[config.mk]
export PLATFORM = ihp-sg13g2
export DESIGN_NAME = dmem_lsu_ctrl
export DESIGN_NICKNAME = d
export VERILOG_FILES = /design/src/rtl/dmem_lsu_ctrl.sv
export SDC_FILE = /design/constraint.sdc
export NUM_CORES = 1
export LEC_CHECK = 0
export ABC_AREA = 1
export BUFFER_PORTS_ARGS = -buffer_cell sg13g2_buf_2
export CORE_MARGIN = 18
export CORE_UTILIZATION = 32
export DETAILED_ROUTE_END_ITERATION = 16
export GPL_TIMING_DRIVEN = 0
export SETUP_SLACK_MARGIN = 0.1
export SYNTH_ARGS = -nofsm -noshare
export SYNTH_HDL_FRONTEND = slang
export SYNTH_SLANG_ARGS = --single-unit
[constraint.sdc]
create_clock -name clk -period 1.3 [get_ports clk]
set_clock_uncertainty 0.2 [all_clocks]
set_input_delay 0.065 -clock clk [delete_from_list [all_inputs] [get_ports clk]]
set_output_delay 0.065 -clock clk [all_outputs]
set_load 0.01 [all_outputs]
[src/rtl/dmem_lsu_ctrl.sv]
// Load/store controller for a word-wide, byte-addressed data SRAM without byte enables.
// Sub-word stores are done as read-modify-write; loads get lane extraction and sign/zero extension.
module dmem_lsu_ctrl #(
  parameter int DATA_W = 32,
  parameter int ADDR_W = 12
) (
  input  logic              clk,
  input  logic              rst,
  input  logic              req_in,
  input  logic              we_in,
  input  logic [1:0]        size_in,
  input  logic              unsigned_in,
  input  logic [ADDR_W-1:0] addr_in,
  input  logic [DATA_W-1:0] wdata_in,
  output logic              ready_out,
  output logic              done_out,
  output logic              err_out,
  output logic [DATA_W-1:0] rdata_out,
  output logic [ADDR_W-1:0] mem_raddr_out,
  input  logic [DATA_W-1:0] mem_dout_in,
  output logic [ADDR_W-1:0] mem_waddr_out,
  output logic [DATA_W-1:0] mem_din_out,
  output logic              mem_we_out
);

  typedef enum logic [2:0] {
    S_IDLE,
    S_LOAD,
    S_RMW_RD,
    S_WRITE,
    S_RESP
  } state_t;

  state_t            state_q, state_d;
  logic [1:0]        size_q, size_d;
  logic              uns_q, uns_d;
  logic              err_q, err_d;
  logic [ADDR_W-1:0] addr_q, addr_d;
  logic [15:0]       wdataLo_q, wdataLo_d;
  logic [DATA_W-1:0] rdata_q, rdata_d;
  logic [DATA_W-1:0] din_q, din_d;

  logic              misaligned;
  logic [7:0]        byteLane;
  logic [15:0]       halfLane;
  logic [DATA_W-1:0] loadResult;
  logic [DATA_W-1:0] mergedWord;

  assign misaligned = (size_in == 2'b11)
                    | ((size_in == 2'b01) & addr_in[0])
                    | ((size_in == 2'b10) & (addr_in[1:0] != 2'b00));

  always_comb begin
    byteLane   = mem_dout_in[{addr_q[1:0], 3'b000} +: 8];
    halfLane   = mem_dout_in[{addr_q[1], 4'b0000} +: 16];
    loadResult = mem_dout_in;
    if (size_q == 2'b00) begin
      loadResult = {{24{~uns_q & byteLane[7]}}, byteLane};
    end else if (size_q == 2'b01) begin
      loadResult = {{16{~uns_q & halfLane[15]}}, halfLane};
    end
  end

  // Only the addressed lane is replaced; the other lanes keep the value just read.
  always_comb begin
    mergedWord = mem_dout_in;
    if (size_q == 2'b00) begin
      mergedWord[{addr_q[1:0], 3'b000} +: 8] = wdataLo_q[7:0];
    end else begin
      mergedWord[{addr_q[1], 4'b0000} +: 16] = wdataLo_q;
    end
  end

  always_comb begin
    state_d   = state_q;
    size_d    = size_q;
    uns_d     = uns_q;
    err_d     = err_q;
    addr_d    = addr_q;
    wdataLo_d = wdataLo_q;
    rdata_d   = rdata_q;
    din_d     = din_q;
    case (state_q)
      S_IDLE: begin
        if (req_in) begin
          size_d    = size_in;
          uns_d     = unsigned_in;
          addr_d    = addr_in;
          wdataLo_d = wdata_in[15:0];
          err_d     = misaligned;
          if (misaligned) begin
            state_d = S_RESP;
          end else if (!we_in) begin
            state_d = S_LOAD;
          end else if (size_in == 2'b10) begin
            din_d   = wdata_in;
            state_d = S_WRITE;
          end else begin
            state_d = S_RMW_RD;
          end
        end
      end
      S_LOAD: begin
        rdata_d = loadResult;
        state_d = S_RESP;
      end
      S_RMW_RD: begin
        din_d   = mergedWord;
        state_d = S_WRITE;
      end
      S_WRITE:  state_d = S_RESP;
      S_RESP:   state_d = S_IDLE;
      default:  state_d = S_IDLE;
    endcase
  end

  always_ff @(posedge clk) begin
    if (rst) begin
      state_q   <= S_IDLE;
      size_q    <= 2'b00;
      uns_q     <= 1'b0;
      err_q     <= 1'b0;
      addr_q    <= '0;
      wdataLo_q <= '0;
      rdata_q   <= '0;
      din_q     <= '0;
    end else begin
      state_q   <= state_d;
      size_q    <= size_d;
      uns_q     <= uns_d;
      err_q     <= err_d;
      addr_q    <= addr_d;
      wdataLo_q <= wdataLo_d;
      rdata_q   <= rdata_d;
      din_q     <= din_d;
    end
  end

  // Write enable is masked by reset so an aborted store never reaches the SRAM.
  assign mem_we_out    = (state_q == S_WRITE) & ~rst;
  assign ready_out     = (state_q == S_IDLE);
  assign done_out      = (state_q == S_RESP);
  assign err_out       = (state_q == S_RESP) & err_q;
  assign rdata_out     = rdata_q;
  assign mem_raddr_out = addr_q;
  assign mem_waddr_out = addr_q;
  assign mem_din_out   = din_q;

endmodule

==> results of run 1 <==
[synthesized netlist by cell type (all sizes together)]
master and instances:
nand3 58, nor3 9, nand2b 47, dfrbpq 99, tiehi 1, nand2 243, nor2 82, nor2b 12
inv 80, and2 1, a21oi 130, nor4 1, buf 73, o21ai 98
[what timing repair did]
action,in CTS,in global routing
gates resized for setup,240,75
hold buffers,83,0
setup endpoints to repair,98,103
pin swaps,47,35
setup buffers,72,9
endpoints found under the hold margin,99,0
[cell type report]
type                    count  area [um^2]  share of cell area (%)
clock buffers              19          764                    3.86
flip-flops and latches     99         4860                    24.6
repair buffers            398         5360                    27.1
multi-input cells         681         6230                    31.5
clock inverters            13         70.8                   0.358
tie cells                  99          719                    3.63
plain buffers              73         1260                    6.35
inverters                  80          530                    2.68
[state kept, by name (all words and copies together) (netlist names)]
signal / flops
rdata_out: 32
uns_q: 1
mem_din_out: 32
size_q: 2
mem_raddr_out: 12
wdataLo_q: 16
err_q: 1
state_q: 3
[kinds of logic (layout without fill, tap and decap cells)]
kind of cell           after synthesis  count (layout)  synth area share, %
flip-flops                          99              99                 41.2
AND/OR/NAND/NOR                    453             453                 31.0
AO/OA/AOI/OAI                      228             228                 17.6
other                                1              99               0.0616
buffers and inverters              153             583                 10.2
[report_power, final]
group          internal [mW]  switching (mW)  total (mW)
clock                   1.89           0.966        2.86
sequential              4.47           0.121        4.60
combinational           1.64            1.49        3.13
total                   8.01            2.57        10.6
[cells in the final DEF, fill, tap and decap left out, types with 31 or more instances in the layout]
cell type,instances
nand2_1,217
buf_2,198
buf_1,101
tiehi,99
o21ai_1,98
dfrbpq_1,94
dlygate4sd3_1,83
inv_1,80
a21oi_1,76
nand3_1,58
a21oi_2,54
nor2_2,51
buf_8,49
buf_16,48
nand2b_1,47
nor2_1,31
[through the flow]
stage                     TNS [ns]  instances  hold slack (ns)
after floorplan                  0       1032          -0.0361
after global placement       -4.74       1205           0.0299
after detailed placement    -41.93       1266           0.0331
after CTS                    -7.07       1453           0.0113
after global routing        -20.08       1462           0.0617
final                       -13.24       1462           0.0582
[critical path: stages, from the launching register on]
cell      delay [ns]
dfrbpq_2        0.20
nor3_2          0.11
buf_1           0.10
nand3_1         0.09
nand2_1         0.06
nand2_2         0.12
buf_2           0.12
buf_8           0.08
buf_8           0.08
buf_16          0.07
nand2b_1        0.04
nand2_1         0.05
nor2_1          0.05
[layer usage]
metal	up-vias	track usage [%]	routed length, um
Metal1	4022	-	-
Metal2	3564	24.0	20300
Metal3	421	15.9	17400
Metal4	20	0.852	3020
Metal5	-	0	166
[path summary, 6_finish.rpt]
| check | to | slack (ns) | depth (start not counted) | startpoint |
|---|---|---|---|---|
| min reg2reg | rdata_out[1] | 0.11 | 2 | rdata_out[1] |
| min | mem_din_out[7] | 0.06 | 9 | mem_dout_in[7] |
| max reg2reg | mem_din_out[18] | -0.19 | 12 | state_q[0] |
| max | mem_din_out[18] | -0.19 | 12 | state_q[0] |
==> flow_metrics.env, run 1 <==
export IMPL_path_clk_slew_ns=0.03
export IMPL_wirelength_mm=40.8
export IMPL_place_congestion=0.564
export IMPL_synth_top_area_cell="dfrbpq_1"
export IMPL_fin_ws_ns=-0.187
export IMPL_ant_nets=0
export IMPL_core_area_um2=36200
export IMPL_end_kind="register"
export IMPL_cts_sinks=99
export IMPL_cap_violations=0
export IMPL_vias=8027
export IMPL_crit_arrival_ns=1.47
export IMPL_portBuffers=173
export IMPL_wl_per_cell_um=27.9
export IMPL_post_dp_hpwl_mm=29.4
export IMPL_drive_above_1_share_pct=31.9
export IMPL_grt_overflow=0
export IMPL_power_leakage_nw=1210
export IMPL_drt_initial_drc_count=605
export IMPL_grt_max_degree=17
export IMPL_vdd_drop_max_mv=21.2
export IMPL_hold_viol_final=0
export IMPL_antenna_found_initial=0
export IMPL_initial_core_util_pct=32.5
export IMPL_setup_violations=96
export IMPL_ys_seq_elements=99
export IMPL_fin_crit_sh_pct=114
export IMPL_syn_inst=934
export IMPL_die_width_um=228
export IMPL_avgSynthCellArea_um2=12.6
export IMPL_slew_violations=0
export IMPL_drt_pass1_iterations=5
export IMPL_numCtsBuffers=17
export IMPL_drc=0
export IMPL_yosys_warnings=1
export IMPL_fmax_mhz=673
export IMPL_clockRootBuffer="buf_8"
export IMPL_nWellTaps=0
export IMPL_io_pins=175
export IMPL_period_needed_ns=1.49
export IMPL_grt_pass1_vias=8078
export IMPL_cp_max_fo=8
export IMPL_die_area_um2=51900
export IMPL_fin_area_um2=19800
export IMPL_status="complete, but fails checks"
export IMPL_placementRows=50
export IMPL_fillers=2010
export IMPL_diodes=0
export IMPL_violations="max-fanout violations, negative setup slack"
export IMPL_tritoncts="done"
export IMPL_worstPathRequired_ns=1.28
export IMPL_startpoint_type="register"
export IMPL_syn_area_um2=11800
export IMPL_final_nets=1532
export IMPL_drv_fanout=1
export IMPL_synth_top_area_share_pct=41.2
export IMPL_area_growth_pct=68.0
export IMPL_die_y_um=228
export IMPL_utilization_pct=54.7
export IMPL_finalPower_mw=10.6
export IMPL_path_class="register to register"
export IMPL_grt_pass1_wl_mm=57.8
export IMPL_worstMarginPinSlew_ns=0.257
export IMPL_max_slew_margin_pct=89.7
export IMPL_p_per_area_nw_per_um2=535
export IMPL_viasPerCell=5.49
export IMPL_rsz0062_at_grt="yes"
export IMPL_cts_max_level=4
export IMPL_yosysSeqAreaShare_pct=41.2
export IMPL_cts_buffer_depth=2
export IMPL_ys_types=23
export IMPL_grtUsageTotal_pct=9.95
export IMPL_synthTopCellsByArea="dfrbpq_1, nand2_1, a21oi_1, o21ai_1, nand3_1"
export IMPL_dpl_worst_slack_ns=-0.720
export IMPL_hold_path_class="input port to register"
export IMPL_dpl_cell_area_um2=14700
export IMPL_insertion_delay_ns=0.30
(Power assumes the default switching activity.)
==> inputs of run 2 (changes only) <==
ABC_AREA = not set   (was 1)
==> run 2 against run 1 <==
The flow finishes with violations (negative hold slack, max-fanout violations, negative setup slack); hold slack got worse by 0.063 ns; global-route usage increased by 0.11 points; sequential power decreased by 3%; critical path depth decreased by 2; cell area increased by 0.87%; combinational power decreased by 25%; clock power about the same; largest power group unchanged; clock-buffer cell count decreased by 2; highest routed layer unchanged.
==> flow_metrics.env, run 2 <==
export IMPL_status="complete, but fails checks"
export IMPL_violations="negative hold slack, max-fanout violations, negative setup slack"
export IMPL_end_kind="register"
export IMPL_cts_hold_buf=83
export IMPL_mostFrequentLayoutCells="buf_2, inv_1, tiehi"
export IMPL_cts_max_level=4
export IMPL_setup_violations=102
export IMPL_yosysSeqAreaShare_pct=41.5
export IMPL_crit_arrival_ns=1.43
export IMPL_r2r_slack_ns=-0.17
export IMPL_dp_cells=1110
export IMPL_clockRootBuffer="buf_8"
export IMPL_dpl_cell_area_um2=14500
export IMPL_cap_violations=0
export IMPL_p_int_mw=7.57
export IMPL_synth_top_area_share_pct=41.5
export IMPL_drt_initial_drc_count=751
export IMPL_post_dp_hpwl_mm=29.9
export IMPL_startpoint_type="register"
export IMPL_ys_types=32
export IMPL_initial_core_util_pct=32.5
export IMPL_fin_ws_ns=-0.165
export IMPL_cts_buffer_depth=2
export IMPL_vias=7677
export IMPL_pwr_share_comb_pct=24.3
export IMPL_syn_inst=768
export IMPL_seqPwrFrac_pct=46.0
export IMPL_path_class="register to register"
export IMPL_fin_crit_sh_pct=113
export IMPL_drt_pass1_iterations=5
export IMPL_fin_area_um2=20000
export IMPL_die_y_um=227
export IMPL_viasPerCell=5.97
export IMPL_cp_max_fo=8
export IMPL_rr_worst_depth=10
export IMPL_dpl_worst_slack_ns=-0.663
export IMPL_sw_frac_of_total_pct=21.7
export IMPL_worstPathRequired_ns=1.27
export IMPL_synthTopCellsByArea="dfrbpq_1, a221oi_1, nand2_1, inv_1, nor4_1"
export IMPL_io_pins=175
export IMPL_area_growth_pct=70.8
export IMPL_drc=0
export IMPL_rsz0062_at_grt="yes"
export IMPL_path_clk_slew_ns=0.03
export IMPL_stdcell_count=1286
export IMPL_ys_seq_elements=99
export IMPL_insertion_delay_ns=0.30
export IMPL_worstMarginPinSlew_ns=0.319
export IMPL_core_area_um2=36000
export IMPL_synthFlopType="dfrbpq_1"
export IMPL_synth_top_area_cell="dfrbpq_1"
export IMPL_placementRows=50
export IMPL_yosys_warnings=1
export IMPL_antenna_found_initial=0
export IMPL_diodes=0
export IMPL_cts_sinks=99
export IMPL_tritoncts="done"
export IMPL_numCtsBuffers=17
export IMPL_drive_above_1_share_pct=34.8
export IMPL_period_needed_ns=1.47
export IMPL_max_slew_margin_pct=87.3
export IMPL_wl_per_cell_um=32.0
export IMPL_vdd_drop_max_mv=8.44
export IMPL_die_area_um2=51600
export IMPL_nWellTaps=0
export IMPL_fmax_mhz=682
export IMPL_whs_ns=-0.00476
export IMPL_drv_fanout=1
export IMPL_final_common_cell="buf_2"
export IMPL_ant_nets=0
export IMPL_power_leakage_nw=1200
export IMPL_syn_area_um2=11700
export IMPL_portBuffers=173
export IMPL_hold_depth=5
export IMPL_p_per_area_nw_per_um2=484
export IMPL_wirelength_mm=41.2
export IMPL_grt_overflow=0
export IMPL_grt_max_degree=17
export IMPL_pwr_share_clk_pct=29.7
export IMPL_hold_viol_final=2
export IMPL_final_nets=1358
export IMPL_avgSynthCellArea_um2=15.2
export IMPL_grt_pass1_vias=7792
export IMPL_tns_ns=-9.81
export IMPL_place_congestion=0.567
export IMPL_synth_common_cells="dfrbpq_1, inv_1, nand2_1"
export IMPL_power_net_switching_mw=2.10
export IMPL_hold_path_class="input port to register"
export IMPL_die_width_um=227
export IMPL_slew_violations=0
export IMPL_grtUsageTotal_pct=10.1
export IMPL_grt_pass1_wl_mm=57.9
-- run 2: changes by cell type after synthesis, sizes merged, moves of 24 or more --
cell / delta
nand2b: -29
nand3b: +24
nor2: -63
o21ai: -72
nor4: +47
nand3: -48
a221oi: +63
a21o: +33
a21oi: -73
nand2: -160
mux2: +27
-- run 2: cells by family after synthesis --
family          after synthesis  share of synthesized area (%)
simple gates                256                           20.3
flops                        99                           41.5
buf+inv                     190                           12.6
other cells                   1                         0.0621
compound gates              187                           18.7
mux                          35                           6.80
-- run 2: per-stage QoR --
stage                     util, %  power (mW)
after global placement       38.9        5.74
after floorplan                 -        5.26
after CTS                    53.2        9.45
final                        55.4        9.67
after global routing         55.4        9.98
after detailed placement     40.3        5.83
-- run 2: final cells by class --
class,count,area (um^2)
plain buffers,90,1550
clock buffers,17,749
clock inverters,13,70.8
fillers,1951,16100
inverters,100,546
multi-input cells,478,5880
flip-flops and latches,99,4860
tie cells,99,719
repair buffers,390,5580
-- run 2: power groups by stage --
| stage | Clock, mW | Combinational (mW) | Sequential, mW |
|---|---|---|---|
| CTS | 2.91 | 2.09 | 4.45 |
| global placement | 0 | 1.27 | 4.47 |
| floorplan | 0 | 0.774 | 4.48 |
| detailed placement | 0 | 1.35 | 4.48 |
| finish | 2.87 | 2.35 | 4.45 |
| global route | 3.04 | 2.47 | 4.46 |
-- run 2: critical path, cell delays in order (launching register included) --
cell	delay [ns]
dfrbpq_2	0.19
buf_8	0.08
buf_8	0.08
nor2_2	0.08
buf_8	0.09
buf_16	0.07
buf_16	0.06
buf_16	0.06
mux2_1	0.18
o21ai_1	0.13
a221oi_1	0.11
-- run 2: final timing paths --
path                                start         endpoint
worst min-delay path                  rst     rdata_out[1]
worst min register to register      err_q            err_q
worst max-delay path            size_q[1]  mem_din_out[28]
worst max register to register  size_q[1]  mem_din_out[28]
-- run 2: metal layers --
layer   global-route usage, %  routed length (um)  vias up
Metal1                      -                   -     3721
Metal3                   16.0               17900      377
Metal4                  0.383                2520       10
Metal5                      0                  60        -
Metal2                   24.8               20700     3569
-- run 2: repair_timing --
item | CTS | global route
pin swaps | 90 | 77
setup endpoints to repair | 102 | 102
endpoints found under the hold margin | 99 | 2
gates resized for setup | 284 | 77
setup buffers | 48 | 15
==> inputs of run 3 (changes only) <==
==> constraint.sdc (replaced) <==
create_clock -name clk -period 1.3 [get_ports clk]
set_clock_uncertainty 0.2 [all_clocks]
set_input_delay 0.26 -clock clk [delete_from_list [all_inputs] [get_ports clk]]
set_output_delay 0.26 -clock clk [all_outputs]
set_load 0.01 [all_outputs]
==> run 3 against run 2 <==
The flow finishes with violations (max-fanout violations, negative setup slack); hold slack better by 0.048 ns; sequential share of layout area increased by 1.2 points; combinational power shrank 8.5%; non-clock buffer count fell by 45; maximum frequency is 11% lower; total power is 2.0% lower; wire length fell by 3.8%; first-iteration DRC count down 12%; die area unchanged; clock-buffer cell count unchanged; sequential power about the same; critical path type is now register to primary output; critical endpoint is now err_out; largest cell class unchanged.
==> flow_metrics.env, run 3 (synthesized netlist as in run 2, its figures left out) <==
export IMPL_status="complete, but fails checks"
export IMPL_violations="max-fanout violations, negative setup slack"
export IMPL_final_common_cell="buf_2"
export IMPL_setup_violations=102
export IMPL_grt_pass1_vias=7540
export IMPL_initial_core_util_pct=32.5
export IMPL_die_area_um2=51600
export IMPL_fin_area_um2=19000
export IMPL_numCtsBuffers=17
export IMPL_fmax_mhz=607
export IMPL_die_width_um=227
export IMPL_seqPwrFrac_pct=47.0
export IMPL_grt_pass1_wl_mm=56.0
export IMPL_hp_start="wdata_in[22]"
export IMPL_dpl_cell_area_um2=14500
export IMPL_vias=7461
export IMPL_diodes=0
export IMPL_power_net_switching_mw=2.04
export IMPL_finalPower_mw=9.48
export IMPL_pwr_share_comb_pct=22.7
export IMPL_whs_ns=0.0435
export IMPL_nWellTaps=0
export IMPL_power_leakage_nw=1230
export IMPL_cap_violations=0
export IMPL_rsz0062_at_grt="yes"
export IMPL_cts_buffer_depth=2
export IMPL_worstPathRequired_ns=0.84
export IMPL_metal3WireLength_mm=17.5
export IMPL_slew_violations=0
export IMPL_path_class="register to primary output"
export IMPL_clockRootBuffer="buf_8"
export IMPL_post_dp_hpwl_mm=29.9
export IMPL_drt_initial_drc_count=661
export IMPL_portBuffers=173
export IMPL_final_nets=1313
export IMPL_insertion_delay_ns=0.31
export IMPL_die_y_um=227
export IMPL_p_per_area_nw_per_um2=499
export IMPL_fin_ws_ns=-0.349
export IMPL_placementRows=50
export IMPL_metal2Wirelength_mm=19.5
export IMPL_r2r_start="size_q[0]"
export IMPL_sw_frac_of_total_pct=21.6
export IMPL_vdd_drop_max_mv=9.99
export IMPL_hold_path_class="input port to register"
export IMPL_end_kind="primary output"
export IMPL_tritoncts="done"
export IMPL_fin_crit_sh_pct=127
export IMPL_mostFrequentLayoutCells="buf_2, inv_1, tiehi"
export IMPL_drt_pass1_iterations=4
export IMPL_cp_max_fo=3
export IMPL_drv_fanout=1
export IMPL_crit_arrival_ns=1.19
export IMPL_tns_ns=-18.73
export IMPL_grt_max_degree=17
export IMPL_area_growth_pct=62.5
export IMPL_place_congestion=0.567
export IMPL_path_clk_slew_ns=0.03
export IMPL_p_int_mw=7.43
export IMPL_drive_above_1_share_pct=36.7
export IMPL_grt_overflow=0
export IMPL_max_slew_margin_pct=88.0
export IMPL_cts_max_level=4
export IMPL_core_area_um2=36000
export IMPL_io_pins=175
export IMPL_hold_viol_final=0
export IMPL_antenna_found_initial=0
export IMPL_drc=0
export IMPL_wl_metal4_mm=2.59
export IMPL_startpoint="state_q[1]"
export IMPL_startpoint_type="register"
export IMPL_wirelength_mm=39.6
export IMPL_period_needed_ns=1.65
export IMPL_cts_sinks=99
export IMPL_viasPerCell=6.01
export IMPL_fillers=1993
export IMPL_pwr_share_clk_pct=30.3
export IMPL_wl_per_cell_um=31.9
export IMPL_worstMarginPinSlew_ns=0.300
export IMPL_ant_nets=0
export IMPL_grtUsageTotal_pct=9.76
## run 3: worst paths after layout
path | to | slack (ns) | cells after the start
max | err_out | -0.35 | 8
min | mem_din_out[22] | 0.04 | 4
max reg2reg | mem_din_out[28] | -0.32 | 10
min reg2reg | err_q | 0.10 | 2
## run 3: area by class of cell
cell class	count	area, um^2	area share, %
Tie cell	99	719	3.78
Sequential cell	99	4860	25.6
Multi-Input combinational cell	478	5930	31.2
Timing Repair Buffer	345	4600	24.2
Buffer	90	1520	7.99
Inverter	100	550	2.89
Clock buffer	17	749	3.95
Clock inverter	13	70.8	0.373
## run 3: metrics by stage
stage	setup WS [ns]	util, %	cells
floorplan	0.00756	-	866
global placement	-0.264	38.9	1039
detailed placement	-0.689	40.4	1110
CTS	-0.370	49.6	1227
global route	-0.430	52.7	1241
finish	-0.349	52.7	1241
## run 3: worst max-delay path, cell delays in order (launching register included)
cell and delay (ns):
dfrbpq_2 0.19, buf_8 0.08, buf_16 0.07, buf_16 0.07, buf_16 0.07, buf_16 0.07, nor3_2 0.13, and2_1 0.13
buf_2 0.08
## run 3: power by group through the flow
stage               Combinational (mW)  Sequential, mW  Clock, mW
finish                            2.15            4.45       2.87
global route                      2.28            4.47       3.05
CTS                               1.85            4.44       2.93
detailed placement                1.36            4.48          0
global placement                  1.27            4.47          0
floorplan                        0.776            4.49          0
## run 3: routing by layer
layer	vias to the layer above	global-route usage, %	part of all wire (%)
Metal1	3643	-	-
Metal2	3438	24.0	49
Metal3	376	15.6	44
Metal4	4	0.400	6.5
Metal5	-	0	0.020
## run 3: repair_timing
action / 4_1_cts / 5_1_grt
hold buffers: 49 / 0
hold endpoints to repair: 48 / 0
setup buffers: 38 / 14
endpoints found under the setup margin: 102 / 105
gates resized for setup: 205 / 143
pin swaps: 25 / 61
